File: src/rtl/cim_bus_receiver_pkg.sv
`default_nettype none
// ============================================================================
// Module   : cim_bus_receiver_pkg
// Brief    : Shared types for the CiM tile bus receiver: broadcast bus word,
//            op encoding, receiver FSM states and a word-count helper.
// Revision : 1.0 - initial release
// ============================================================================
package cim_bus_receiver_pkg;

  localparam int N_STORAGE    = 16;                 // bits per bus data word
  localparam int NUM_CIMS     = 60;                 // tiles on the shared bus
  localparam int BUS_OP_WIDTH = 3;
  localparam int CIM_ID_W     = $clog2(NUM_CIMS);   // target_or_sender width
  localparam int BUF_DEPTH    = 3;                  // words per DATA_STREAM_OP

  typedef enum logic [BUS_OP_WIDTH-1:0] {
    NOP                           = 3'd0,
    DATA_STREAM_START_OP          = 3'd1,
    DATA_STREAM_OP                = 3'd2,
    PATCH_LOAD_BROADCAST_START_OP = 3'd3,
    PATCH_LOAD_BROADCAST_OP       = 3'd4
  } bus_op_t;

  typedef logic [N_STORAGE-1:0]                word_t;
  typedef logic [BUF_DEPTH-1:0][N_STORAGE-1:0] word3_t;

  // Data words are signed on the bus but are carried here as raw bits.
  typedef struct packed {
    bus_op_t             op;
    word3_t              data;
    logic [CIM_ID_W-1:0] target_or_sender;
  } bus_t;

  typedef enum logic [1:0] {
    RX_IDLE         = 2'd0,
    RX_PARAM_STREAM = 2'd1,
    RX_PATCH_LOAD   = 2'd2
  } rx_state_t;

  // Number of words of the next instruction that still belong to the stream.
  function automatic logic [1:0] take_count(input word_t remaining);
    return (remaining > N_STORAGE'(BUF_DEPTH)) ? 2'(BUF_DEPTH) : remaining[1:0];
  endfunction

endpackage
`default_nettype wire

File: src/rtl/cim_bus_receiver_if.sv
`default_nettype none
// ============================================================================
// Module   : cim_bus_receiver_if
// Brief    : Shared broadcast bus. The master drives it, every tile listens.
// Revision : 1.0 - initial release
// ============================================================================
interface cim_bus_receiver_if;
  import cim_bus_receiver_pkg::*;

  bus_t pkt;

  modport master (output pkt);
  modport slave  (input  pkt);

endinterface
`default_nettype wire

File: src/rtl/cim_bus_receiver_rx_word_buffer.sv
`default_nettype none
// ============================================================================
// Module   : cim_bus_receiver_rx_word_buffer
// Brief    : 3-entry load/drain buffer. A load replaces the whole contents,
//            a drain pops one word per cycle from the head.
// Revision : 1.0 - initial release
// ============================================================================
module cim_bus_receiver_rx_word_buffer
  import cim_bus_receiver_pkg::*;
(
  input  logic       clk,
  input  logic       rst,
  input  logic       flush,       // discard everything
  input  logic       load,        // take load_words, valid count load_count
  input  word3_t     load_words,
  input  logic [1:0] load_count,  // 1..3 whenever load is high
  input  logic       drain,       // head word consumed this cycle
  output word_t      head,
  output logic [1:0] count,
  output logic       empty,
  output logic       last
);

  word3_t     words_q, words_d;
  logic [1:0] count_q, count_d;
  logic [1:0] rd_ptr_q, rd_ptr_d;

  // Load overrides drain: the caller only loads when at most the word being
  // drained this very cycle is left, so nothing valid is overwritten.
  always_comb begin
    words_d  = words_q;
    count_d  = count_q;
    rd_ptr_d = rd_ptr_q;
    if (flush) begin
      count_d  = 2'd0;
      rd_ptr_d = 2'd0;
    end else if (load) begin
      words_d  = load_words;
      count_d  = load_count;
      rd_ptr_d = 2'd0;
    end else if (drain && (count_q != 2'd0)) begin
      count_d  = count_q - 2'd1;
      rd_ptr_d = (count_q == 2'd1) ? 2'd0 : rd_ptr_q + 2'd1;
    end
  end

  // Buffer state register.
  always_ff @(posedge clk) begin
    if (rst) begin
      words_q  <= '0;
      count_q  <= 2'd0;
      rd_ptr_q <= 2'd0;
    end else begin
      words_q  <= words_d;
      count_q  <= count_d;
      rd_ptr_q <= rd_ptr_d;
    end
  end

  assign head  = words_q[rd_ptr_q];
  assign count = count_q;
  assign empty = (count_q == 2'd0);
  assign last  = (count_q == 2'd1);

endmodule
`default_nettype wire

File: src/rtl/cim_bus_receiver.sv
`default_nettype none
// ============================================================================
// Module   : cim_bus_receiver
// Brief    : Per-tile bus receiver. Serialises targeted parameter streams
//            into one-word-per-cycle parameter memory writes and keeps this
//            tile's patch out of the broadcast EEG sample stream.
//            Optional feature macro: BUS_RX_ERR_CHECK_EN (sticky rx_err port).
// Revision : 1.0 - initial release
// ============================================================================
module cim_bus_receiver
  import cim_bus_receiver_pkg::*;
#(
  parameter int CIM_ID       = 0,
  parameter int PATCH_LEN    = 64,
  parameter int NUM_SAMPLES  = 3840,
  parameter int PARAM_ADDR_W = 10,
  parameter int DATA_ADDR_W  = 10
) (
  input  logic                    clk,
  input  logic                    rst,
  cim_bus_receiver_if.slave       bus,
  output logic                    param_wr_en,
  output logic [PARAM_ADDR_W-1:0] param_wr_addr,
  output logic                    data_wr_en,
  output logic [DATA_ADDR_W-1:0]  data_wr_addr,
  output logic [N_STORAGE-1:0]    wr_data,
  output logic                    stream_done,
  output logic                    patch_done
`ifdef BUS_RX_ERR_CHECK_EN
  ,
  output logic                    rx_err
`endif
);

  localparam int          SAMPLE_W  = $clog2(NUM_SAMPLES);
  localparam logic [31:0] PATCH_LO  = 32'(CIM_ID * PATCH_LEN);
  localparam logic [31:0] C_PATCH_N = 32'(PATCH_LEN);

  bus_t pkt;
  assign pkt = bus.pkt;

  rx_state_t               state_q, state_d;
  logic [PARAM_ADDR_W-1:0] base_addr_q, base_addr_d;
  logic [PARAM_ADDR_W-1:0] offset_q, offset_d;
  word_t                   remaining_q, remaining_d;
  logic [SAMPLE_W-1:0]     sample_idx_q, sample_idx_d;
  logic                    data_wr_en_q, data_wr_en_d;
  logic [DATA_ADDR_W-1:0]  data_wr_addr_q, data_wr_addr_d;
  word_t                   patch_data_q, patch_data_d;
  logic                    stream_done_q, stream_done_d;
  logic                    patch_done_q, patch_done_d;

  logic       targeted;
  logic       is_start, is_ds, is_pstart, is_psample;
  logic       ds_in_stream, ds_accept;
  logic [1:0] take_n;
  logic [31:0] slot_off;
  logic       in_range;

  word_t      buf_head;
  logic [1:0] buf_count;
  logic       buf_empty, buf_last;

  // Op decode: parameter ops must name this tile, patch ops are broadcast.
  assign targeted     = (pkt.target_or_sender == CIM_ID_W'(CIM_ID));
  assign is_start     = (pkt.op == DATA_STREAM_START_OP) && targeted;
  assign is_ds        = (pkt.op == DATA_STREAM_OP) && targeted;
  assign is_pstart    = (pkt.op == PATCH_LOAD_BROADCAST_START_OP);
  assign is_psample   = (pkt.op == PATCH_LOAD_BROADCAST_OP) && (state_q == RX_PATCH_LOAD);
  assign ds_in_stream = is_ds && (state_q == RX_PARAM_STREAM);
  assign take_n       = take_count(remaining_q);
  // Accept only if at most the word being drained right now is left; once the
  // stream's word count is used up, further instructions carry nothing.
  assign ds_accept    = ds_in_stream && (buf_count <= 2'd1) && (remaining_q != '0);

  // Slot relative to this tile's patch; samples below the patch wrap high.
  assign slot_off = 32'(sample_idx_q) - PATCH_LO;
  assign in_range = (slot_off < C_PATCH_N);

  // The buffer only ever holds words while a parameter stream is running.
  assign param_wr_en   = !buf_empty;
  assign param_wr_addr = base_addr_q + offset_q;
  assign data_wr_en    = data_wr_en_q;
  assign data_wr_addr  = data_wr_addr_q;
  assign wr_data       = data_wr_en_q ? patch_data_q : (param_wr_en ? buf_head : '0);
  assign stream_done   = stream_done_q;
  assign patch_done    = patch_done_q;

  cim_bus_receiver_rx_word_buffer u_rx_word_buffer (
    .clk        (clk),
    .rst        (rst),
    .flush      (is_start || is_pstart),
    .load       (ds_accept),
    .load_words (pkt.data),
    .load_count (take_n),
    .drain      (param_wr_en),
    .head       (buf_head),
    .count      (buf_count),
    .empty      (buf_empty),
    .last       (buf_last)
  );

  // Next-state, stream bookkeeping and patch write generation.
  always_comb begin
    state_d        = state_q;
    base_addr_d    = base_addr_q;
    offset_d       = offset_q;
    remaining_d    = remaining_q;
    sample_idx_d   = sample_idx_q;
    data_wr_en_d   = 1'b0;
    data_wr_addr_d = '0;
    patch_data_d   = '0;
    stream_done_d  = 1'b0;
    patch_done_d   = data_wr_en_q && (data_wr_addr_q == DATA_ADDR_W'(PATCH_LEN - 1));

    if (is_pstart) begin
      state_d      = RX_PATCH_LOAD;
      sample_idx_d = '0;
      offset_d     = '0;
      remaining_d  = '0;
    end else if (is_start) begin
      base_addr_d = pkt.data[0][PARAM_ADDR_W-1:0];
      remaining_d = pkt.data[1];
      offset_d    = '0;
      if (pkt.data[1] == '0) begin
        state_d       = RX_IDLE;
        stream_done_d = 1'b1;
      end else begin
        state_d = RX_PARAM_STREAM;
      end
    end else begin
      if (param_wr_en) begin
        offset_d = offset_q + PARAM_ADDR_W'(1);
      end
      if (ds_accept) begin
        remaining_d = remaining_q - N_STORAGE'(take_n);
      end
      if (param_wr_en && buf_last && !ds_accept && (remaining_q == '0)) begin
        state_d       = RX_IDLE;
        stream_done_d = 1'b1;
      end
      if (is_psample) begin
        if (in_range) begin
          data_wr_en_d   = 1'b1;
          data_wr_addr_d = slot_off[DATA_ADDR_W-1:0];
          patch_data_d   = pkt.data[0];
        end
        sample_idx_d = sample_idx_q + SAMPLE_W'(1);
        if (sample_idx_q == SAMPLE_W'(NUM_SAMPLES - 1)) begin
          state_d = RX_IDLE;
        end
      end
    end
  end

  // State and output registers.
  always_ff @(posedge clk) begin
    if (rst) begin
      state_q        <= RX_IDLE;
      base_addr_q    <= '0;
      offset_q       <= '0;
      remaining_q    <= '0;
      sample_idx_q   <= '0;
      data_wr_en_q   <= 1'b0;
      data_wr_addr_q <= '0;
      patch_data_q   <= '0;
      stream_done_q  <= 1'b0;
      patch_done_q   <= 1'b0;
    end else begin
      state_q        <= state_d;
      base_addr_q    <= base_addr_d;
      offset_q       <= offset_d;
      remaining_q    <= remaining_d;
      sample_idx_q   <= sample_idx_d;
      data_wr_en_q   <= data_wr_en_d;
      data_wr_addr_q <= data_wr_addr_d;
      patch_data_q   <= patch_data_d;
      stream_done_q  <= stream_done_d;
      patch_done_q   <= patch_done_d;
    end
  end

`ifdef BUS_RX_ERR_CHECK_EN
  logic rx_err_q, rx_err_d;
  logic ds_overflow, ds_in_idle;

  assign ds_overflow = ds_in_stream && (buf_count > 2'd1);
  assign ds_in_idle  = is_ds && (state_q == RX_IDLE);
  assign rx_err      = rx_err_q;

  // Sticky error: overflowing instruction or stream word with no stream open.
  always_comb begin
    rx_err_d = rx_err_q | ds_overflow | ds_in_idle;
  end

  // Error flag register, cleared only by reset.
  always_ff @(posedge clk) begin
    if (rst) begin
      rx_err_q <= 1'b0;
    end else begin
      rx_err_q <= rx_err_d;
    end
  end
`endif

endmodule
`default_nettype wire

File: src/flat_wrapper.sv
// flat-port wrapper written by rule: the top's interface ports become plain ports
module cim_bus_receiver_flat import cim_bus_receiver_pkg::*;
#(
  parameter int CIM_ID       = 0,
  parameter int PATCH_LEN    = 64,
  parameter int NUM_SAMPLES  = 3840,
  parameter int PARAM_ADDR_W = 10,
  parameter int DATA_ADDR_W  = 10
)
  (clk, rst, param_wr_en, param_wr_addr, data_wr_en, data_wr_addr, wr_data, stream_done, patch_done, bus_pkt);
  cim_bus_receiver_if bus_i ();
  input  logic clk;
  input  logic rst;
  output logic param_wr_en;
  output logic [PARAM_ADDR_W-1:0] param_wr_addr;
  output logic data_wr_en;
  output logic [DATA_ADDR_W-1:0] data_wr_addr;
  output logic [N_STORAGE-1:0] wr_data;
  output logic stream_done;
  output logic patch_done;
  input wire logic [$bits(bus_i.pkt)-1:0] bus_pkt;
  assign bus_i.pkt = bus_pkt;
  cim_bus_receiver #(.CIM_ID(CIM_ID), .PATCH_LEN(PATCH_LEN), .NUM_SAMPLES(NUM_SAMPLES), .PARAM_ADDR_W(PARAM_ADDR_W), .DATA_ADDR_W(DATA_ADDR_W)) u_core (.clk(clk), .rst(rst), .bus(bus_i), .param_wr_en(param_wr_en), .param_wr_addr(param_wr_addr), .data_wr_en(data_wr_en), .data_wr_addr(data_wr_addr), .wr_data(wr_data), .stream_done(stream_done), .patch_done(patch_done));
endmodule
File: config.mk
export PLATFORM = ihp-sg13g2
export DESIGN_NAME = cim_bus_receiver_flat
export DESIGN_NICKNAME = d
export VERILOG_FILES = /design/src/rtl/cim_bus_receiver_pkg.sv /design/src/rtl/cim_bus_receiver_if.sv /design/src/rtl/cim_bus_receiver_rx_word_buffer.sv /design/src/rtl/cim_bus_receiver.sv /design/src/flat_wrapper.sv
export SDC_FILE = /design/constraint.sdc
export NUM_CORES = 1
export LEC_CHECK = 0
export ABC_CLOCK_PERIOD_IN_PS = 1900
export BUFFER_PORTS_ARGS = -buffer_cell sg13g2_buf_2
export CAP_MARGIN = 5
export CORE_AREA = 20 20 167 170
export DETAILED_ROUTE_END_ITERATION = 7
export DIE_AREA = 0 0 187 190
export PLACE_DENSITY_LB_ADDON = 0.08
export SYNTH_ARGS = -nofsm -noshare
export SYNTH_HDL_FRONTEND = slang
export SYNTH_SLANG_ARGS = --single-unit
File: constraint.sdc
create_clock -name clk -period 1.9 [get_ports clk]
set_clock_uncertainty 0.05 [all_clocks]
set_input_delay 0.095 -clock clk [delete_from_list [all_inputs] [get_ports clk]]
set_output_delay 0.095 -clock clk [all_outputs]
set_load 0.02 [all_outputs]
# Yosys cells after proc, flatten, opt, wreduce, memory -nomap -nowiden

Cells that the tools add are included.
Widths: inputs -> output; s select.

Flip-flop bits (word level): 131
Input port bits: 59
Logic and storage cells: 91

$add $sub $neg: 6
$lt $le $gt $ge: 4
Equality and inequality tests: 9
Multiplexer cells: 20
Bitwise operators: 5
Reduce and logical (&&, ||, !) cells: 31

Operator list:

| operator              | count |
|---|---|
| $mux 16               | 5 |
| $bmux 16 s2           | 1 |
| $logic_not 16->1      | 2 |
| $mux 2                | 9 |
| $gt 16x2->1 const B   | 1 |
| $reduce_bool 16->1    | 1 |
| $sub 16x2->16         | 1 |
| $add 12x1->12 const B | 1 |
| $eq 12x12->1 const B  | 1 |
| $lt 12x7->1 const B   | 1 |
| $logic_and 1x1->1     | 11 |
| $add 10x1->10 const B | 1 |
| $add 10x10->10        | 1 |
| $eq 10x6->1 const B   | 1 |
| $eq 3x2->1 const B    | 2 |
| $logic_not 6->1       | 1 |
| $reduce_and 2->1      | 3 |
| $reduce_bool 2->1     | 3 |
| $reduce_or 3->1       | 2 |
| $mux 1                | 5 |
| $not 1->1             | 5 |
| $reduce_or 5->1       | 1 |
| $eq 2x1->1 const B    | 2 |
| $reduce_or 2->1       | 2 |
| 11 further kinds      | 12 |

# Logic depth before layout (Yosys ltp)

Depth in word-level cells: 13
Mapped depth: 11
Gate-level depth less buffers: 8

# Hierarchy

A second synthesis with hierarchy kept.

Cell total of the unflattened synthesis: 785
Area total of the unflattened synthesis: 12,413.3 um2

Modules (own cells, without submodules):

| module                          | instances | cells each | area each (um2) | sequential area each (um2) |
|---|---|---|---|---|
| cim_bus_receiver                | 1         | 476        | 7,677.8         | 3,870.1 |
| cim_bus_receiver_rx_word_buffer | 1         | 309        | 4,735.5         | 2,547.4 |

# Least setup slack after synthesis

OpenSTA, ideal clock, no wires.

Path kind: register to register
From: register u_core.state_q[0]
To: register u_core.sample_idx_q[11]
Library setup time: 0.120 ns
Data arrival time: 1.270 ns
Required time: 1.730 ns
Slack: 0.460 ns
Stages on the path, launching flop included: 10
Period minus slack after synthesis: 1.440 ns
Cells stage by stage: dfrbpq_1 -> nand2b_2 -> nor4_2 -> and3_1 -> buf_8 -> and4_1 -> buf_8 -> nand4_1 -> xor2_1 -> nor2_2

Word-level cells in the longest chain between the ends: 3

Ends and longest elaborated chain:

| item                              | line                    | source |
|---|---|---|
| start: declaration                | cim_bus_receiver.sv:42  | `rx_state_t state_q, state_d;` |
| start signal: assignment          | cim_bus_receiver.sv:170 | `state_q <= state_d;` |
| $eq 2x2->1                        | cim_bus_receiver.sv:69  | `assign is_psample = (pkt.op == PATCH_LOAD_BROADCAST_OP) && (state_q == RX_PATCH_LOAD);` |
| $logic_and 1x1->1                 | cim_bus_receiver.sv:69  |  |
| $reduce_and 2->1 (no source line) | n/a                     |  |
| end signal: assignment            | cim_bus_receiver.sv:174 | `sample_idx_q <= sample_idx_d;` |
| end: declaration                  | cim_bus_receiver.sv:46  | `logic [SAMPLE_W-1:0] sample_idx_q, sample_idx_d;` |

No other way between the ends.
A chain may end at the register's enable or synchronous reset.

# Worst setup path after layout

From: register u_core.offset_q[2]
To: output param_wr_addr[9]

Word-level cells in the longest chain between the ends: 1

Ends and longest elaborated chain:

| item                     | line                    | source |
|---|---|---|
| start: declaration       | cim_bus_receiver.sv:44  | `logic [PARAM_ADDR_W-1:0] offset_q, offset_d;` |
| start signal: assignment | cim_bus_receiver.sv:172 | `offset_q <= offset_d;` |
| $add 10x10->10           | cim_bus_receiver.sv:82  | `assign param_wr_addr = base_addr_q + offset_q;` |
| end: declaration         | flat_wrapper.sv:15      | `output logic [PARAM_ADDR_W-1:0] param_wr_addr;` |

No other way between the ends.

==> results by group <==
Floorplan
  • Initial Util: 58.1%
  • Die height: 190 um
  • Core Box Area: 21,000 um2
  • Tap cells: 0
  • # rows: 38
  • Horiz. Die Dim: 187 um
  • Ports: 99
  • Die ar.: 35,500 um2

STA
  • Worst Max-Slew Pin Slew: 0.407 ns
  • Slew Limit Fails: 0
  • Final period util: 98.7%
  • Maximum clock rate: 533 MHz
  • Final Hold Viols: 0
  • Slew HR: 83.7%
  • Tmin final: 1.88 ns
  • Setup TNS: 0 ns
  • Hold_ws: 0.0347 ns
  • RSZ-0062 raised after global routing: yes
  • Count of final setup violators: 0
  • Post-route setup slack: 0.0248 ns
  • Max-fanout violation count: 1

Setup path
  • Slowest-stage cell, CP: or4_1
  • Startpoint type of the worst setup path: flop
  • Critical Path AT: 1.73 ns
  • Largest fanout on the critical path: 5
  • Top cell family by delay on the critical path: simple AND/OR/NAND/NOR gates
  • Setup CP Type: flop to output port
  • Worst stage delay on the critical path: 0.29 ns
  • Worst setup EP type: output port
  • Crit path buffers/inverters: 2
  • Crit path cell chain: buf_2 > o21ai_1 > a21o_1 > a221oi_1 > or4_1 > nand4_1 > nand4_1 > xnor2_1 > buf_2
  • CP required: 1.75 ns

Clock tree
  • Clock slew at reported path FFs: 0.03 ns
  • Clk root buf: buf_8
  • CTS tree: done
  • H-tree levels: 5
  • Clock Sinks: 131
  • Clk Latency, worst-skew pair: 0.37 ns
  • CTS buffer count: 49
  • CTS max path bufs: 3

Place
  • Final GP Congestion: 0.514
  • Post-DP HPWL: 19,300 um
  • Placed cell areas: 13,900 um2
  • Number of port buffers: 98
  • Pre-CTS WS: 0.218 ns

Flow run
  • Number of max-cap violations: 0

GRT
  • Vias in the first global route: 6,127
  • GRT Util Overall: 10.0%
  • Pin count of the biggest net entering global routing: 17
  • Initial antenna violation count: 0
  • First-pass GRT wire length: 40,800 um
  • GRT Residual Overflow: 0

Route
  • Wirelength, routed: 26,700 um
  • Vias per cell: 5.61
  • Via count: 6,147
  • Post-route ant nets: 0
  • Initial DRC Count: 462
  • Router iterations before antenna repair: 5
  • Wire per inst: 24.3 um
  • # DRC: 0

Pwr
  • Register share of total power: 50.1%
  • Comb power frac: 2.8%
  • Switching part of the total power: 15.2%
  • Pwr dens: 453 nW/um2
  • Pleak: 401 nW
  • Max VDD drop: 13.1 mV
  • Switching power: 1.13 mW
  • Internal power: 6.34 mW
  • Clk pwr share: 47.1%

Run status
  • Status: finished, violations left
  • Violated checks: fanout limit

Synth
  • Sequential area share after synthesis: 52.5%
  • Register bit total from synthesis: 131
  • Post-synth top area share: 52.5%
  • Synth area leaders: dfrbpq_1 53%, nand2_1 9.6%, a21oi_1 6.5%, and2_1 2.7%, xnor2_1 2.7%
  • Avg Cell Area, Syn: 16.5 um2
  • Yosys top cell by area: dfrbpq_1
  • Synth Instances: 742
  • Synthesized cell area: 12,200 um2
  • Most used DFF post-synth: dfrbpq_1
  • Post-synth cell types: 36
  • Yosys warnings: 1

Cells and area
  • Most common cell after layout, fill and taps aside: nand2_1
  • Ratio of cells with drive above 1 in the final layout: 16.7%
  • # diodes: 0
  • Nets: 1,154
  • Fin area: 16,500 um2
  • P&R area growth vs syn: 35.1%
  • Commonest non-fill, non-tap cells in the layout: 160 x nand2_1, 131 x tiehi, 124 x dfrbpq_1

Worst hold path
  • Hold crit path type: input pin to flop
## worst register-to-register path, stage delays in order, from the launching register on
cell and delay [ns]:
dfrbpq_1 0.18, nand2b_2 0.13, nor4_2 0.19, and3_2 0.22
and4_2 0.24, nand4_1 0.13, nand4_1 0.09, a21oi_1 0.07
dlygate4sd3_1 0.38
## cell usage after synthesis, types with 3 or more instances
cell and n:
inv_1 10, mux2_1 16, nor3_1 12, nor4_1 9, a21o_1 3, nor2_1 38
a221oi_1 5, xnor2_1 23, a21oi_1 87, xor2_1 21, and2_1 37, nor4_2 4
nand4_1 14, or4_1 4, or2_1 4, dfrbpq_1 131, or3_1 5, o21ai_1 31
buf_4 5, a22oi_1 21, nand2_1 161, buf_2 12, nand3_1 10, and3_1 4
nor2b_1 10, nand2b_1 12, buf_1 39, buf_8 4
## timing repair
item	in CTS	in global routing
endpoints found under the hold margin	94	0
gates resized for setup	3	15
pin swaps	7	12
setup buffers	8	15
hold buffers	51	0
endpoints found under the setup margin	3	4
## cell type report
class / count / area (um2)
sequential: 131 / 6430
multi-input combinational: 538 / 5190
fill: 863 / 4520
timing repair buffer: 229 / 2320
clock buffer: 49 / 1500
tie: 135 / 980
inverter: 11 / 61.7
clock inverter: 3 / 16.3
## state kept, by name, summed over array words and instances (netlist names), 2 cells and up
| register | cells |
|---|---|
| u_core.data_wr_addr | 10 |
| u_core.patch_data_q | 16 |
| u_core.u_rx_word_buffer.rd_ptr_q | 2 |
| u_core.u_rx_word_buffer.count | 2 |
| u_core.offset_q | 10 |
| u_core.state_q | 2 |
| u_core.u_rx_word_buffer.words_q | 48 |
| u_core.base_addr_q | 10 |
| u_core.sample_idx_q | 12 |
| u_core.remaining_q | 16 |
## cell families (layout without fill, tap and decap cells)
| logic type | Yosys count | count (layout) | share of synthesized area [%] |
|---|---|---|---|
| AO/OA/AOI/OAI | 147 | 147 | 11.5 |
| XOR/XNOR | 44 | 44 | 5.23 |
| buffers and inverters | 71 | 292 | 5.08 |
| flip-flops | 131 | 131 | 52.5 |
| multiplexers | 16 | 16 | 2.38 |
| other | 2 | 135 | 0.119 |
| AND/OR/NAND/NOR | 331 | 331 | 23.1 |
## metal layers
layer	track usage [%]	wire length, um	vias to the layer above	part of all wire (%)
Metal5	0	9	-	0.034
Metal4	0.236	969	5	3.6
Metal3	14.3	10500	169	39
Metal2	26.9	15200	2799	57
Metal1	-	-	3174	-
## final timing paths
| path | start | end | slack, ns | cells after the start |
|---|---|---|---|---|
| setup / recovery | u_core.offset_q[2] | param_wr_addr[9] | 0.02 | 9 |
| hold / removal | bus_pkt[56] | u_core.sample_idx_q[0] | 0.03 | 5 |
| setup reg to reg | u_core.state_q[0] | u_core.state_q[1] | 0.11 | 8 |
| hold reg to reg | u_core.data_wr_addr[8] | u_core.patch_done | 0.21 | 1 |
## power groups by stage
stage | logic, mW | clock network, mW | registers, mW
final | 0.210 | 3.52 | 3.75
after global routing | 0.229 | 3.68 | 3.74
after CTS | 0.201 | 3.54 | 3.75
after detailed placement | 0.137 | 0 | 3.77
after global placement | 0.135 | 0 | 3.77
after floorplan | 0.0585 | 0 | 3.78
## stage by stage
stage / power [mW] / std cells / util [%]
3_3_place_gp: 3.91 / 970 / 66.3
5_1_grt: 7.66 / 1096 / 78.5
2_1_floorplan: 3.84 / 875 / -
3_5_place_dp: 3.91 / 970 / 66.3
4_1_cts: 7.49 / 1081 / 77.8
6_report: 7.47 / 1096 / 78.5
(Power assumes the default switching activity.)
